<file path="config.mk">
export PLATFORM = asap7
export DESIGN_NAME = masked_hpc3_mul_stream_flat
export DESIGN_NICKNAME = d
export VERILOG_FILES = /design/src/rtl/masked_hpc3_mul_stream_if.sv /design/src/rtl/masked_hpc3_mul_stream.sv /design/src/flat_wrapper.sv
export SDC_FILE = /design/constraint.sdc
export NUM_CORES = 1
export LEC_CHECK = 0
export ABC_CLOCK_PERIOD_IN_PS = 689
export BUFFER_PORTS_ARGS = -buffer_cell BUFx2_ASAP7_75t_R
export CORE_ASPECT_RATIO = 0.5
export CORE_MARGIN = 1
export CORE_UTILIZATION = 60
export CORNER = TC
export CTS_BUF_LIST = BUFx4_ASAP7_75t_R BUFx8_ASAP7_75t_R
export CTS_CLUSTER_SIZE = 25
export DETAILED_ROUTE_END_ITERATION = 8
export GPL_ROUTABILITY_DRIVEN = 0
export PLACE_DENSITY = 0.86
export SLEW_MARGIN = 30
export SYNTH_ARGS = -nofsm -noshare
export SYNTH_HDL_FRONTEND = slang
export SYNTH_SLANG_ARGS = --single-unit
</file>
<file path="constraint.sdc">
# times in ps, capacitances in fF
create_clock -name in_clock -period 689 [get_ports in_clock]
set_clock_uncertainty 15 [all_clocks]
set_input_delay 0 -clock in_clock [delete_from_list [all_inputs] [get_ports in_clock]]
set_output_delay 0 -clock in_clock [all_outputs]
set_load 0.5 [all_outputs]
</file>
<file path="src/rtl/masked_hpc3_mul_stream_if.sv">
// Bus bundle for masked_hpc3_mul_stream: operand stream, randomness stream,
// result stream and the starvation status counter.
//
// Handshake semantics (all three streams): a transfer happens on a rising
// clock edge where valid and ready are both 1. A producer holds valid and
// its payload stable until that transfer. Here, ready never depends on the
// same stream's valid. Operands and randomness move together: the block
// raises out_ready only when randomness is present and out_rand_ready only
// when operands are present, so neither stream is ever consumed alone.
interface masked_hpc3_mul_stream_if #(
  parameter int NUM_SHARES = 2,
  parameter int BIT_WIDTH  = 1,
  parameter int NUM_LANES  = 1
);
  localparam int NUM_QUAD = NUM_SHARES * (NUM_SHARES - 1) / 2;
  localparam int SW       = NUM_LANES * NUM_SHARES * BIT_WIDTH;
  localparam int RW       = NUM_LANES * NUM_QUAD * BIT_WIDTH;

  logic          in_valid;
  logic          out_ready;
  logic [SW-1:0] in_a;
  logic [SW-1:0] in_b;
  logic          in_rand_valid;
  logic          out_rand_ready;
  logic [RW-1:0] in_r;
  logic [RW-1:0] in_p;
  logic          out_valid;
  logic          in_ready;
  logic [SW-1:0] out_c;
  logic [15:0]   out_starve_count;

  // Upstream/downstream environment side.
  modport master (
    output in_valid, in_a, in_b, in_rand_valid, in_r, in_p, in_ready,
    input  out_ready, out_rand_ready, out_valid, out_c, out_starve_count
  );

  // Multiplier side.
  modport slave (
    input  in_valid, in_a, in_b, in_rand_valid, in_r, in_p, in_ready,
    output out_ready, out_rand_ready, out_valid, out_c, out_starve_count
  );
endinterface

</file>
<file path="src/rtl/masked_hpc3_mul_stream.sv">
// Multi-lane HPC3 masked multiplier with valid/ready flow control.
// Each lane computes a d-share product c = a*b:
//   stage 1 registers A_i, B_i, V_ij = B_j ^ R_ij, W_ij = A_i*R_ij ^ P_ij
//   C_i = A_i*(B_i ^ sum_j V_ij) ^ sum_j W_ij
// R and P words are shared by the pair (i,j) and (j,i); the symmetric P
// makes the P terms cancel when the output shares are recombined.
// Multiplication is GF(2^BIT_WIDTH) with a fixed irreducible polynomial
// (width 1: AND, width 4: x^4+x+1, width 8: x^8+x^4+x^3+x+1, ...).
// Supported element widths are 1..8.
module masked_hpc3_mul_stream #(
  parameter int NUM_SHARES = 2,
  parameter int BIT_WIDTH  = 1,
  parameter int NUM_LANES  = 1,
  parameter int OUTPUT_REG = 1
) (
  input logic in_clock,
  input logic in_reset,
  masked_hpc3_mul_stream_if.slave bus
);

  function automatic int num_quad(input int d);
    return d * (d - 1) / 2;
  endfunction

  // Linear index of the unordered share pair {i,j}, i != j.
  function automatic int qindex(input int i, input int j, input int d);
    int lo;
    int hi;
    lo = (i < j) ? i : j;
    hi = (i < j) ? j : i;
    return lo * d - (lo * (lo + 1)) / 2 + (hi - lo - 1);
  endfunction

  localparam int NUM_QUAD = num_quad(NUM_SHARES);
  localparam int D        = NUM_SHARES;
  localparam int W        = BIT_WIDTH;
  localparam int L        = NUM_LANES;
  localparam int SW       = L * D * W;
  localparam int PW       = L * D * D * W;

  // Low bits of the reduction polynomial (the x^W term is implicit).
  localparam int POLY = (W == 1) ? 32'h1  : (W == 2) ? 32'h3  :
                        (W == 3) ? 32'h3  : (W == 4) ? 32'h3  :
                        (W == 5) ? 32'h5  : (W == 6) ? 32'h3  :
                        (W == 7) ? 32'h3  : (W == 8) ? 32'h1B : 32'h0;

  function automatic logic [W-1:0] gf_mul(input logic [W-1:0] x, input logic [W-1:0] y);
    logic [W-1:0] acc;
    logic [W-1:0] sh;
    logic         carry;
    acc = '0;
    sh  = x;
    for (int k = 0; k < W; k++) begin
      if (y[k]) acc = acc ^ sh;
      carry = sh[W-1];
      sh    = sh << 1;
      if (carry) sh = sh ^ W'(POLY);
    end
    return acc;
  endfunction

  // Stage-1 state: flat vectors, share (l,i) at (l*D+i)*W, pair (l,i,j) at ((l*D+i)*D+j)*W.
  logic          s1_valid_q, s1_valid_d;
  logic [SW-1:0] a_q, a_d;
  logic [SW-1:0] b_q, b_d;
  logic [PW-1:0] v_q, v_d;
  logic [PW-1:0] w_q, w_d;
  logic [15:0]   starve_q, starve_d;

  logic          s1_adv;
  logic          s1_free;
  logic          fire;
  logic [SW-1:0] c_comb;
  logic [W-1:0]  v_sum;
  logic [W-1:0]  w_sum;

  assign s1_free            = !s1_valid_q || s1_adv;
  assign fire               = bus.in_valid && bus.in_rand_valid && s1_free;
  assign bus.out_ready      = s1_free && bus.in_rand_valid;
  assign bus.out_rand_ready = s1_free && bus.in_valid;
  assign bus.out_starve_count = starve_q;

  // Stage-1 next state: load fresh shares only on fire, otherwise hold.
  // V/W are formed from one share of one operand plus randomness only.
  always_comb begin
    s1_valid_d = fire || (s1_valid_q && !s1_adv);
    a_d = a_q;
    b_d = b_q;
    v_d = v_q;
    w_d = w_q;
    if (fire) begin
      a_d = bus.in_a;
      b_d = bus.in_b;
      for (int l = 0; l < L; l++) begin
        for (int i = 0; i < D; i++) begin
          for (int j = 0; j < D; j++) begin
            if (i == j) begin
              v_d[((l*D+i)*D+j)*W +: W] = '0;
              w_d[((l*D+i)*D+j)*W +: W] = '0;
            end else begin
              v_d[((l*D+i)*D+j)*W +: W] =
                bus.in_b[(l*D+j)*W +: W] ^ bus.in_r[(l*NUM_QUAD+qindex(i, j, D))*W +: W];
              w_d[((l*D+i)*D+j)*W +: W] =
                gf_mul(bus.in_a[(l*D+i)*W +: W],
                       bus.in_r[(l*NUM_QUAD+qindex(i, j, D))*W +: W]) ^
                bus.in_p[(l*NUM_QUAD+qindex(i, j, D))*W +: W];
            end
          end
        end
      end
    end
  end

  // Output share compression from the stage-1 registers (diagonal V/W are zero).
  always_comb begin
    c_comb = '0;
    v_sum  = '0;
    w_sum  = '0;
    for (int l = 0; l < L; l++) begin
      for (int i = 0; i < D; i++) begin
        v_sum = b_q[(l*D+i)*W +: W];
        w_sum = '0;
        for (int j = 0; j < D; j++) begin
          v_sum = v_sum ^ v_q[((l*D+i)*D+j)*W +: W];
          w_sum = w_sum ^ w_q[((l*D+i)*D+j)*W +: W];
        end
        c_comb[(l*D+i)*W +: W] = gf_mul(a_q[(l*D+i)*W +: W], v_sum) ^ w_sum;
      end
    end
  end

  // Starvation counter: operands waiting, room available, randomness absent.
  always_comb begin
    starve_d = starve_q;
    if (bus.in_valid && s1_free && !bus.in_rand_valid && (starve_q != 16'hFFFF)) begin
      starve_d = starve_q + 16'd1;
    end
  end

  // Stage-1 registers and starvation counter.
  always_ff @(posedge in_clock or negedge in_reset) begin
    if (!in_reset) begin
      s1_valid_q <= 1'b0;
      a_q        <= '0;
      b_q        <= '0;
      v_q        <= '0;
      w_q        <= '0;
      starve_q   <= '0;
    end else begin
      s1_valid_q <= s1_valid_d;
      a_q        <= a_d;
      b_q        <= b_d;
      v_q        <= v_d;
      w_q        <= w_d;
      starve_q   <= starve_d;
    end
  end

  generate
    if (OUTPUT_REG != 0) begin : g_oreg
      logic          s2_valid_q, s2_valid_d;
      logic [SW-1:0] c_q, c_d;

      assign s1_adv = s1_valid_q && (!s2_valid_q || bus.in_ready);

      // Stage-2 next state: capture C when stage 1 advances, hold while stalled.
      always_comb begin
        s2_valid_d = s1_adv || (s2_valid_q && !bus.in_ready);
        c_d        = s1_adv ? c_comb : c_q;
      end

      // Stage-2 result register.
      always_ff @(posedge in_clock or negedge in_reset) begin
        if (!in_reset) begin
          s2_valid_q <= 1'b0;
          c_q        <= '0;
        end else begin
          s2_valid_q <= s2_valid_d;
          c_q        <= c_d;
        end
      end

      assign bus.out_valid = s2_valid_q;
      assign bus.out_c     = c_q;
    end else begin : g_comb
      assign s1_adv        = s1_valid_q && bus.in_ready;
      assign bus.out_valid = s1_valid_q;
      assign bus.out_c     = c_comb;
    end
  endgenerate

endmodule

</file>
<file path="src/flat_wrapper.sv">
// flat-port wrapper written by rule: the top's interface ports become plain ports
module masked_hpc3_mul_stream_flat 
#(
  parameter int NUM_SHARES = 2,
  parameter int BIT_WIDTH  = 1,
  parameter int NUM_LANES  = 1,
  parameter int OUTPUT_REG = 1
)
  (in_clock, in_reset, bus_in_valid, bus_in_a, bus_in_b, bus_in_rand_valid, bus_in_r, bus_in_p, bus_in_ready, bus_out_ready, bus_out_rand_ready, bus_out_valid, bus_out_c, bus_out_starve_count);
  masked_hpc3_mul_stream_if #(.NUM_SHARES(NUM_SHARES), .BIT_WIDTH(BIT_WIDTH), .NUM_LANES(NUM_LANES)) bus_i ();
  input logic in_clock;
  input logic in_reset;
  input wire logic [$bits(bus_i.in_valid)-1:0] bus_in_valid;
  input wire logic [$bits(bus_i.in_a)-1:0] bus_in_a;
  input wire logic [$bits(bus_i.in_b)-1:0] bus_in_b;
  input wire logic [$bits(bus_i.in_rand_valid)-1:0] bus_in_rand_valid;
  input wire logic [$bits(bus_i.in_r)-1:0] bus_in_r;
  input wire logic [$bits(bus_i.in_p)-1:0] bus_in_p;
  input wire logic [$bits(bus_i.in_ready)-1:0] bus_in_ready;
  output wire logic [$bits(bus_i.out_ready)-1:0] bus_out_ready;
  output wire logic [$bits(bus_i.out_rand_ready)-1:0] bus_out_rand_ready;
  output wire logic [$bits(bus_i.out_valid)-1:0] bus_out_valid;
  output wire logic [$bits(bus_i.out_c)-1:0] bus_out_c;
  output wire logic [$bits(bus_i.out_starve_count)-1:0] bus_out_starve_count;
  assign bus_i.in_valid = bus_in_valid;
  assign bus_i.in_a = bus_in_a;
  assign bus_i.in_b = bus_in_b;
  assign bus_i.in_rand_valid = bus_in_rand_valid;
  assign bus_i.in_r = bus_in_r;
  assign bus_i.in_p = bus_in_p;
  assign bus_i.in_ready = bus_in_ready;
  assign bus_out_ready = bus_i.out_ready;
  assign bus_out_rand_ready = bus_i.out_rand_ready;
  assign bus_out_valid = bus_i.out_valid;
  assign bus_out_c = bus_i.out_c;
  assign bus_out_starve_count = bus_i.out_starve_count;
  masked_hpc3_mul_stream #(.NUM_SHARES(NUM_SHARES), .BIT_WIDTH(BIT_WIDTH), .NUM_LANES(NUM_LANES), .OUTPUT_REG(OUTPUT_REG)) u_core (.in_clock(in_clock), .in_reset(in_reset), .bus(bus_i));
endmodule
</file>
# Word level (Yosys, flattened, before mapping)

Cells that the tools add are included.

Register bits: 28
Output and inout port bits: 21
Input bits: 11

Reduce and logical (&&, ||, !) cells: 18
Multiplexer cells: 6
Bitwise gates (word level): 8
Equal/unequal tests: 1
Add/sub/neg operators: 1

Operator list:

| operator                                       | count |
|---|---|
| adder 16 x 1 -> 16 bit (second input constant) | 1 |
| != test 16 bit (second input constant)         | 1 |
| logical AND 1 bit                              | 9 |
| XOR 1 bit                                      | 8 |
| two-way mux 1 bit                              | 6 |
| zero test 1 bit                                | 5 |
| logical OR 1 bit                               | 4 |

# Logic depth before layout (Yosys ltp)

Gate-level depths: netlist of the first run.

Depth after elaboration: 7
Gate-level depth with buffers: 5
Mapped depth without buffers: 4

# Worst setup path after synthesis of the first run

OpenSTA, ideal clock, no wires.

Path kind: register to register
Start: register u_core.s1_valid_q
End: register u_core.starve_q[13] (netlist: u_core.bus.out_starve_count[13])
Stages on the path, launching flop included: 6
Arrival: 241.3 ps
Buffers on the path: 1
Setup slack: 404.6 ps
Data required time: 645.8 ps
Cell sequence: DFFASRHQNx1 OA31x2 BUFx6f AND4x2 AND5x2 XNOR2x1

Longest elaborated chain between the ends: 5

RTL lines:

| item                                                        | RTL line                                                    | RTL |
|---|---|---|
| start, declared                                             | masked_hpc3_mul_stream.sv:63                                | `logic s1_valid_q, s1_valid_d;` |
| start signal, assigned                                      | masked_hpc3_mul_stream.sv:150                               | `s1_valid_q <= s1_valid_d;` |
| zero test 1 bit / logical AND 1 bit (equally long branches) | masked_hpc3_mul_stream.sv:77, masked_hpc3_mul_stream.sv:164 |  |
| logical OR 1 bit *                                          | masked_hpc3_mul_stream.sv:77                                | `assign s1_free = !s1_valid_q \|\| s1_adv;` |
| logical AND 1 bit *                                         | -                                                           |  |
| via bus_out_rand_ready                                      | flat_wrapper.sv:21                                          | `output wire logic [$bits(bus_i.out_rand_ready)-1:0] bus_out_rand_ready;` |
| logical AND 1 bit * (2 in a row)                            | masked_hpc3_mul_stream.sv:135                               | `if (bus.in_valid && s1_free && !bus.in_rand_valid && (starve_q != 16'hFFFF)) begin` |
| end signal, assigned                                        | masked_hpc3_mul_stream.sv:155                               | `starve_q <= starve_d;` |
| end, declared                                               | masked_hpc3_mul_stream.sv:68                                | `logic [15:0] starve_q, starve_d;` |

Mark *: on every way through the listed nets, which the timed path passes. The rest lies on a longest branch.
A chain may end at the register's enable or synchronous reset.

# Worst setup path after layout of the first run

Start: register u_core.s1_valid_q
End: register u_core.starve_q[13] (netlist: u_core.bus.out_starve_count[13])

Longest elaborated chain between the ends: 5

RTL lines:

| item                                                        | RTL line |
|---|---|
| zero test 1 bit / logical AND 1 bit (equally long branches) | masked_hpc3_mul_stream.sv:77, masked_hpc3_mul_stream.sv:164 |
| logical OR 1 bit *                                          | masked_hpc3_mul_stream.sv:77 |
| logical AND 1 bit * (3 in a row)                            | masked_hpc3_mul_stream.sv:135 |

Every way passes the cells marked *; elsewhere a longest branch is shown, timed or not.

==> results of run 1 <==
-- critical path, stage by stage, from the launching register on --
cell and delay, ps:
DFFASRHQNx1 82, OA31x2 55, AND4x2 53, AND5x2 45, XNOR2x1 24
-- cell usage after synthesis, drive strengths merged --
cell type / number / area, sq um
AND3: 7 / 0.612
INV: 24 / 1.05
OA22: 1 / 0.146
DFFASRHQN: 28 / 10.6
OA31: 1 / 0.219
NOR2: 14 / 1.22
AND5: 1 / 0.292
OR2: 2 / 0.175
OR5: 2 / 0.233
XNOR2: 13 / 2.14
AND2: 3 / 0.262
NAND2: 5 / 0.437
AOI21: 6 / 0.700
NOR3: 2 / 0.321
OR4: 8 / 0.816
TIEHI: 1 / 0.0437
OR3: 5 / 0.437
XOR2: 2 / 0.321
AO21: 7 / 0.612
AND4: 4 / 0.423
AOI22: 1 / 0.146
OAI21: 2 / 0.233
OA21: 6 / 0.612
BUF: 2 / 0.219
-- layout make-up --
type | instances | area [sq um]
fillers | 137 | 5.02
clock buffers | 3 | 0.306
repair buffers | 72 | 5.25
multi-input cells | 92 | 10.4
clock inverters | 1 | 0.0729
well taps | 30 | 0.875
inverters | 24 | 1.05
flip-flops and latches | 28 | 10.6
tie cells | 28 | 1.22
-- layout by cell type, fill, tap and decap left out, types with 2 or more instances in the layout --
master | Yosys | routed
BUFx2 | 1 | 72
DFFASRHQNx1 | 28 | 28
TIEHIx1 | 1 | 28
INVx1 | 24 | 24
NOR2x1 | 14 | 14
XNOR2x2 | 9 | 9
OR4x1 | 8 | 8
AO21x1 | 7 | 7
AND3x1 | 7 | 7
AOI21x1 | 6 | 6
OA21x2 | 6 | 6
OR3x1 | 5 | 5
NAND2x1 | 5 | 5
XNOR2x1 | 4 | 4
AND2x2 | 3 | 3
AND4x1 | 3 | 3
BUFx4 | 0 | 3
NOR3x1 | 2 | 2
OAI21x1 | 2 | 2
XOR2x2 | 2 | 2
OR2x2 | 2 | 2
OR5x1 | 2 | 2
-- cells by family (layout without fill, tap and decap cells) --
logic type | count (synthesis) | in the layout
and+or+nand+nor | 53 | 53
DFF | 28 | 28
buffers and inverters | 26 | 100
AOI/OAI and AO/OA | 24 | 24
xor gates and xnor gates | 15 | 15
other | 1 | 28
-- stage by stage --
step / worst slack [ps] / hold WS, ps / instance area, sq um / util / cells
final: 395 / 4.32 / 29.8 / 0.856 / 278
after global routing: 392 / 6.63 / 29.8 / 0.856 / 278
after global placement: 405 / 5.29 / 26.4 / 0.759 / 233
after CTS: 401 / 4.61 / 29.8 / 0.856 / 278
after detailed placement: 401 / 6.05 / 26.4 / 0.759 / 233
after floorplan: 405 / -36.2 / 23.5 / - / 174
-- routing by layer --
layer | vias up | part of all wire | routed length (um) | GRT usage
M1 | 656 | - | - | -
M2 | 994 | 0.32 | 152 | 0.180
M4 | 25 | 0.085 | 40 | 0.0268
M7 | - | 0 | 0 | 0
M3 | 106 | 0.54 | 255 | 0.197
M6 | 0 | 0 | 0 | 0
M5 | 0 | 0.043 | 20 | 0.0324
-- flip-flops by register name, indices dropped and copies added, names as in the netlist --
name                         flops
u_core.b_q                       2
u_core.w_q                       2
u_core.a_q                       2
u_core.bus.out_valid             1
u_core.bus.out_starve_count     16
u_core.v_q                       2
u_core.s1_valid_q                1
u_core.bus.out_c                 2
-- what timing repair did --
action | CTS | global route
hold buffers | 41 | 0
hold endpoints to repair | 46 | 0
resized for setup | 0 | 0
-- worst max-delay path by stage --
stage,startpoint,endpoint,slack [ps],cells after the start
2_1_floorplan,u_core.s1_valid_q,u_core.bus.out_starve_count[13],405,5
3_3_place_gp,u_core.s1_valid_q,u_core.bus.out_starve_count[13],405,4
3_5_place_dp,u_core.s1_valid_q,u_core.bus.out_starve_count[13],401,4
4_1_cts,u_core.s1_valid_q,u_core.bus.out_starve_count[13],401,4
5_1_grt,u_core.s1_valid_q,u_core.bus.out_starve_count[13],392,4
6_report,u_core.s1_valid_q,u_core.bus.out_starve_count[13],395,4
-- report_power, final --
part	internal [mW]	leakage (nW)	switching, mW
sequential	0.0617	5.12	0.0160
combinational	0.0361	14.7	0.0282
clock	0.00860	0.435	0.0149
total	0.106	20.3	0.0591
==> impl_metrics.tcl, run 1 <==
set metrics [dict create \
    grt_pass1_wl_um 760 \
    power_density_nw_per_um2 5560 \
    cts_made_buffers 3 \
    vias_per_cell 6.41 \
    startpoint_type "flop" \
    postCtsSetupBuffers 0 \
    areaGrowthSynthToFinish_pct 33.5 \
    syn_avg_cell_area_sq_um 0.152 \
    maxSlewViolCount 0 \
    synth_comb_area_leader "simple AND/OR/NAND/NOR gates" \
    outcome "complete, no violations" \
    clock_path_buffers 2 \
    drive_gt1_frac 0.411 \
    yosysWarnings 1 \
    grtUsageTotal 0.0898 \
    fin_crit_sh 0.427 \
    r2r_start "u_core.s1_valid_q" \
    yosys_register_bits 28 \
    r2r_slack_ps 395 \
    cts_root_buf "BUFx4" \
    hold_viol 0 \
    r2r_cells 4 \
    start_util 0.641 \
    synthSimpleGateAreaFrac 0.235 \
    endpoint_kind "flop" \
    drc 0 \
    path_max_fanout 8 \
    arrival_ps 316 \
    grt_overflow 0 \
    timing.fmax_mhz 3400 \
    first_global_vias 1665 \
    period_needed_ps 294 \
    die_h_um 6.31 \
    fin_setup_tns_ps 0 \
    worstHoldPathType "in2async" \
    yosys.area_share.adder 0 \
    max_slew_margin 0.630 \
    io_pins 32 \
    wl_per_cell_um 1.69 \
    diodes 0 \
    fp.dieArea_sq_um 67.0 \
    dpl.hpwl_um 287 \
    synth_cells 147 \
    drtIter0Drc 37 \
    grt_max_degree 29 \
    row_count 15 \
    portBuffers 31 \
    cp.required_ps 711 \
    cts_max_level 1 \
    setup_violations 0 \
    yosysSeqAreaShare 0.476 \
    clk_pin_slew_ps 31 \
    total_power_uw 166 \
    rsz0062_at_grt "false" \
    synth_cell_type_count 27 \
    layout.nets 260 \
    via_count 1781 \
    synth_compound_area_frac 0.120 \
    synth-xor-area-share 0.111 \
    vdd_drop_max_uv 1860 \
    cap_violations 0 \
    cts.sinks 28 \
    cts_tree "built" \
    p_leak_nw 20.3 \
    die_w_um 10.6 \
    r2r-end "u_core.bus.out_starve_count[13]" \
    ant_nets 0 \
    core_sq_um 34.8 \
    path_class "reg2reg" \
    routed_wl_um 469 \
    max_slew.worst_pin.slew_ps 118 \
    syn_area_sq_um 22.3 \
    clkLatencyLatePin_ps 56 \
    drt_pass1_iterations 2 \
]
Note: power is estimated with default switching activity, not from simulation.
==> inputs of run 2 (changes only) <==
--- a/config.mk
+++ b/config.mk
@@ -5,17 +5,17 @@
 export SDC_FILE = /design/constraint.sdc
 export NUM_CORES = 1
 export LEC_CHECK = 0
-export ABC_CLOCK_PERIOD_IN_PS = 689
+export ABC_CLOCK_PERIOD_IN_PS = 306
 export BUFFER_PORTS_ARGS = -buffer_cell BUFx2_ASAP7_75t_R
 export CORE_ASPECT_RATIO = 0.5
 export CORE_MARGIN = 1
-export CORE_UTILIZATION = 60
+export CORE_UTILIZATION = 57
 export CORNER = TC
 export CTS_BUF_LIST = BUFx4_ASAP7_75t_R BUFx8_ASAP7_75t_R
 export CTS_CLUSTER_SIZE = 25
 export DETAILED_ROUTE_END_ITERATION = 8
 export GPL_ROUTABILITY_DRIVEN = 0
-export PLACE_DENSITY = 0.86
+export PLACE_DENSITY = 0.82
 export SLEW_MARGIN = 30
 export SYNTH_ARGS = -nofsm -noshare
 export SYNTH_HDL_FRONTEND = slang
==> constraint.sdc (replaced) <==
# times in ps, capacitances in fF
create_clock -name in_clock -period 306 [get_ports in_clock]
set_clock_uncertainty 15 [all_clocks]
set_input_delay 0 -clock in_clock [delete_from_list [all_inputs] [get_ports in_clock]]
set_output_delay 0 -clock in_clock [all_outputs]
set_load 0.5 [all_outputs]
==> run 2 against run 1 <==
  * Count of clock-buffer cells in the layout grew 1
  * Fmax grew 2.4%
  * Via count shrank 4.4%
  * First-iteration DRC count grew 19%
  * Combinational power grew 120%
  * Flip-flop and latch count is the same
  * Routed wire length shrank 13%
  * Critical path depth grew 3
  * Worst hold slack lost 1.5 ps
  * Core utilization shrank 7.2 points
  * Power grew 130%
  * Largest cell class unchanged
  * Highest routed layer unchanged
==> impl_metrics.tcl, run 2 (synthesized netlist as in run 1, its figures left out) <==
set metrics [dict create \
    grt.busiest_layer "M3" \
    r2r_cells 7 \
    fin_setup_tns_ps 0 \
    fp.dieArea_sq_um 69.6 \
    fin_area_sq_um 29.8 \
    dp_cells 237 \
    multi_input_area_sq_um 10.4 \
    arrival_ps 314 \
    grt_overflow 0 \
    clock_path_buffers 2 \
    drive_gt1_frac 0.407 \
    clkLatencyLatePin_ps 56 \
    die_h_um 6.42 \
    timing.fmax_mhz 3480 \
    dpl.hpwl_um 282 \
    grt_max_degree 29 \
    core_sq_um 38.0 \
    placedInstanceArea_sq_um 26.6 \
    grt_use_m3 0.165 \
    routed_wl_um 408 \
    grt_pass1_wl_um 698 \
    route.m3.wl_um 215 \
    cpPeakStageDelay_ps 85 \
    path_max_fanout 10 \
    min_path_cells 5 \
    die_w_um 10.8 \
    final_common_cell "BUFx2" \
    grtUsageTotal 0.0757 \
    row_count 16 \
    r2r_slack_ps 19 \
    drc 0 \
    diodes 0 \
    vdd_drop_max_uv 3590 \
    use_m4 0.0282 \
    hp-start "bus_in_a[1]" \
    maxSlewViolCount 0 \
    cts_made_buffers 3 \
    fin_ws_ps 18.9 \
    areaGrowthSynthToFinish_pct 33.7 \
    drtIter0Drc 44 \
    critPathBufInv 3 \
    cts.sinks 28 \
    rsz0062_at_grt "false" \
    holdWs_ps 2.78 \
    dr_wl_m4_um 36 \
    hold_viol 0 \
    cp_slowest_cell "DFFASRHQNx1" \
    worst_path_most_repeated_cell "BUFx2" \
    vias_per_cell 6.13 \
    outcome "complete, no violations" \
    layout.nets 258 \
    r2r-end "u_core.w_q[1]" \
    max_slew.worst_pin.slew_ps 128 \
    cts_tree "built" \
    cts_max_level 1 \
    portBuffers 31 \
    start_util 0.586 \
    power_density_nw_per_um2 12700 \
    nFillCells 202 \
    fin_crit_sh 0.938 \
    crit_chain "OA31x2 > BUFx3 > AND2x2 > OA21x2 > BUFx2 > AOI21x1 > BUFx2" \
    clk_pin_slew_ps 28 \
    cts_root_buf "BUFx4" \
    wl_m2_um 143 \
    p_leak_nw 20.4 \
    worstHoldEndpoint "u_core.a_q[1]" \
    cap_violations 0 \
    via_count 1703 \
    period_needed_ps 287 \
    io_pins 32 \
    endpoint_kind "flop" \
    r2r_start "u_core.bus.out_valid" \
    final_cell_mix "BUFx2, DFFASRHQNx1, TIEHIx1, INVx1, NOR2x1" \
    startpoint_type "flop" \
    ant_nets 0 \
    wl_per_cell_um 1.47 \
    grt_util_m2 0.158 \
    crit_family "flip-flops" \
    cp.required_ps 333 \
    max_slew_margin 0.601 \
    seq_area_sq_um 10.6 \
    final_core_util 0.784 \
    stdcell_count 278 \
    first_global_vias 1631 \
    worstHoldPathType "in2reg" \
    total_power_uw 377 \
    setup_violations 0 \
    largest_reg_flops 16 \
    drt_pass1_iterations 4 \
    post-place-ws_ps 26.5 \
    path_class "reg2reg" \
]
-- run 2: cell count changes in the layout (fill, tap and decap cells not counted) --
cell | previous run | this run
INVx3 | 1 | 0
BUFx8 | 0 | 1
BUFx2 | 72 | 68
BUFx3 | 0 | 2
-- run 2: routing by layer --
metal	up-vias	share of wire
M7	-	0
M6	0	0
M5	0	0.029
M4	22	0.088
M3	93	0.53
M2	935	0.35
M1	653	-
-- run 2: repair_timing --
item | CTS | global route
endpoints found under the hold margin | 45 | 0
hold buffers | 37 | 0
setup buffers | 0 | 0
gates resized for setup | 0 | 0
-- run 2: power breakdown --
group          total, mW  switching (mW)  internal, mW
Clock             0.0607          0.0318        0.0289
Combinational      0.142          0.0607        0.0811
Sequential         0.174          0.0355         0.139
Total              0.377           0.128         0.249
-- run 2: worst register-to-register path: stages, from the launching register on --
cell,delay (ps)
DFFASRHQNx1,85
OA31x2,36
BUFx3,25
AND2x2,36
OA21x2,28
BUFx2,19
AOI21x1,11
BUFx2,20
-- run 2: how the worst max path moves through the flow --
stage / startpoint / to / depth (start not counted)
floorplan: u_core.s1_valid_q / u_core.bus.out_starve_count[13] / 5
global placement: u_core.bus.out_starve_count[1] / u_core.bus.out_starve_count[14] / 4
detailed placement: u_core.bus.out_starve_count[0] / u_core.bus.out_starve_count[14] / 4
CTS: u_core.bus.out_valid / u_core.w_q[1] / 7
global route: u_core.bus.out_valid / u_core.w_q[1] / 7
finish: u_core.bus.out_valid / u_core.w_q[1] / 7
-- run 2: final cells by class --
cell class              instances  share of cell area
flip-flops and latches         28               0.356
well taps                      32              0.0313
inverters                      24              0.0352
repair buffers                 70               0.172
tie cells                      28              0.0411
multi-input cells              92               0.348
clock buffers                   4              0.0161
==> inputs of run 3 (changes only) <==
--- a/config.mk
+++ b/config.mk
@@ -15,7 +15,9 @@
 export CTS_CLUSTER_SIZE = 25
 export DETAILED_ROUTE_END_ITERATION = 8
 export GPL_ROUTABILITY_DRIVEN = 0
+export MAX_ROUTING_LAYER = M5
 export PLACE_DENSITY = 0.82
+export REMOVE_ABC_BUFFERS = 1
 export SLEW_MARGIN = 30
 export SYNTH_ARGS = -nofsm -noshare
 export SYNTH_HDL_FRONTEND = slang
==> run 3 against run 2 <==
  * Combinational power is essentially flat
  * Via count is the same
  * Sequential share of layout area shrank 0.087 points
  * Global-route usage grew 2.7 points
  * Flip-flop and latch count is the same
  * Sequential power is essentially flat
  * First-iteration DRC count shrank 30%
  * Cell count grew 0.36%
  * Worst hold slack lost 0.98 ps
  * Power grew 0.27%
  * Largest cell class unchanged
==> impl_metrics.tcl, run 3 (synthesized netlist as in run 1, its figures left out) <==
set metrics [dict create \
    stdcell_count 279 \
    max_slew_margin 0.617 \
    timing.fmax_mhz 3490 \
    vias_per_cell 6.10 \
    portBuffers 31 \
    drc 0 \
    io_pins 32 \
    cts_tree "built" \
    clock_path_buffers 2 \
    critPathBufInv 3 \
    placedInstanceArea_sq_um 26.6 \
    grt_max_degree 29 \
    final_core_util 0.786 \
    row_count 16 \
    p_sw_uw 129 \
    core_sq_um 38.0 \
    maxSlewViolCount 0 \
    fin_setup_tns_ps 0 \
    multi_input_area_sq_um 10.4 \
    routed_wl_um 429 \
    vdd_drop_max_uv 4060 \
    cell_internal_pwr_uw 249 \
    startpoint_type "flop" \
    largest_reg_flops 16 \
    r2r_slack_ps 19 \
    r2r_start "u_core.bus.out_valid" \
    cp_slowest_cell "DFFASRHQNx1" \
    crit_family "flip-flops" \
    cp.required_ps 333 \
    cts.sinks 28 \
    die_h_um 6.42 \
    cap_violations 0 \
    start_util 0.586 \
    dp_cells 237 \
    first_global_vias 1605 \
    worstHoldPathType "in2reg" \
    rsz0062_at_grt "false" \
    r2r-end "u_core.w_q[2]" \
    wl_per_cell_um 1.54 \
    drtIter0Drc 31 \
    clkLatencyLatePin_ps 55 \
    endpoint_kind "flop" \
    path_class "reg2reg" \
    grt_pass1_wl_um 707 \
    seq_area_sq_um 10.6 \
    ant_nets 0 \
    fp.dieArea_sq_um 69.6 \
    fin_ws_ps 19.4 \
    max_slew.worst_pin.slew_ps 123 \
    drive_gt1_frac 0.409 \
    final_cell_mix "BUFx2, DFFASRHQNx1, TIEHIx1, INVx1, NOR2x1" \
    hold_viol 0 \
    power_density_nw_per_um2 12700 \
    arrival_ps 314 \
    postCtsResizedCells 0 \
    outcome "complete, no violations" \
    cpPeakStageDelay_ps 84 \
    die_w_um 10.8 \
    cts_root_buf "BUFx4" \
    hp-start "bus_in_a[0]" \
    path_max_fanout 10 \
    p_clk_frac 0.160 \
    swShare 0.341 \
    cts_max_level 1 \
    clk_pin_slew_ps 29 \
    p_leak_nw 20.5 \
    areaGrowthSynthToFinish_pct 34.0 \
    fin_crit_sh 0.937 \
    layout.nets 259 \
    worst_path_most_repeated_cell "BUFx2" \
    r2r_cells 7 \
    diodes 0 \
    drt_pass1_iterations 4 \
    grt_overflow 0 \
    fin_area_sq_um 29.9 \
    worstHoldEndpoint "u_core.a_q[0]" \
    crit_chain "OA31x2 > BUFx3 > AND2x2 > OA21x2 > BUFx2 > AOI21x1 > BUFx2" \
    grtUsageTotal 0.102 \
    nFillCells 186 \
    min_path_cells 5 \
    period_needed_ps 287 \
    p_seq_frac 0.461 \
    power_frac_comb 0.379 \
    setup_violations 0 \
    dpl.hpwl_um 298 \
    final_common_cell "BUFx2" \
    cts_made_buffers 3 \
    post-place-ws_ps 27.0 \
    via_count 1703 \
]
[run 3: changes by cell type in the layout (fill, tap and decap cells not counted)]
cell	change
BUFx2	+1
[run 3: through the flow]
step	power (mW)	hold WS, ps
floorplan	0.264	-36.2
global placement	0.306	5.36
detailed placement	0.309	6.40
CTS	0.377	0.574
global route	0.391	1.90
finish	0.378	1.80
[run 3: area by class of cell]
cell class | count | share of cell area
clock buffers | 4 | 0.0161
inverters | 24 | 0.0351
multi-input cells | 92 | 0.347
flip-flops and latches | 28 | 0.355
well taps | 32 | 0.0312
tie cells | 28 | 0.0410
repair buffers | 71 | 0.174
[run 3: timing repair]
action | CTS | global route
endpoints found under the hold margin | 45 | 1
setup buffers | 0 | 0
hold buffers | 37 | 1
[run 3: worst max-delay path by stage]
stage / start / end / cells past startpoint
4_1_cts: u_core.bus.out_valid / u_core.w_q[2] / 7
5_1_grt: u_core.bus.out_valid / u_core.w_q[2] / 7
3_3_place_gp: u_core.bus.out_starve_count[1] / u_core.bus.out_starve_count[14] / 4
3_5_place_dp: u_core.bus.out_starve_count[0] / u_core.bus.out_starve_count[14] / 4
6_report: u_core.bus.out_valid / u_core.w_q[2] / 7
2_1_floorplan: u_core.s1_valid_q / u_core.bus.out_starve_count[13] / 4
[run 3: power groups by stage]
stage               registers [mW]  clock network [mW]  logic (mW)
finish                       0.174              0.0607       0.143
global route                 0.177              0.0637       0.151
CTS                          0.174              0.0606       0.142
global placement             0.176                   0       0.130
floorplan                    0.173                   0      0.0915
detailed placement           0.177                   0       0.131
[run 3: worst reg2reg max path, stage by stage, from the launching register on]
cell         delay, ps
DFFASRHQNx1         84
OA31x2              35
BUFx3               24
AND2x2              36
OA21x2              28
BUFx2               19
AOI21x1             12
BUFx2               20
[run 3: layer usage]
| layer | global-route usage | wire [um] |
|---|---|---|
| M7 | - | 0 |
| M6 | - | 0 |
| M5 | 0.0249 | 20 |
| M4 | 0.0220 | 34 |
| M3 | 0.178 | 226 |
| M2 | 0.157 | 147 |
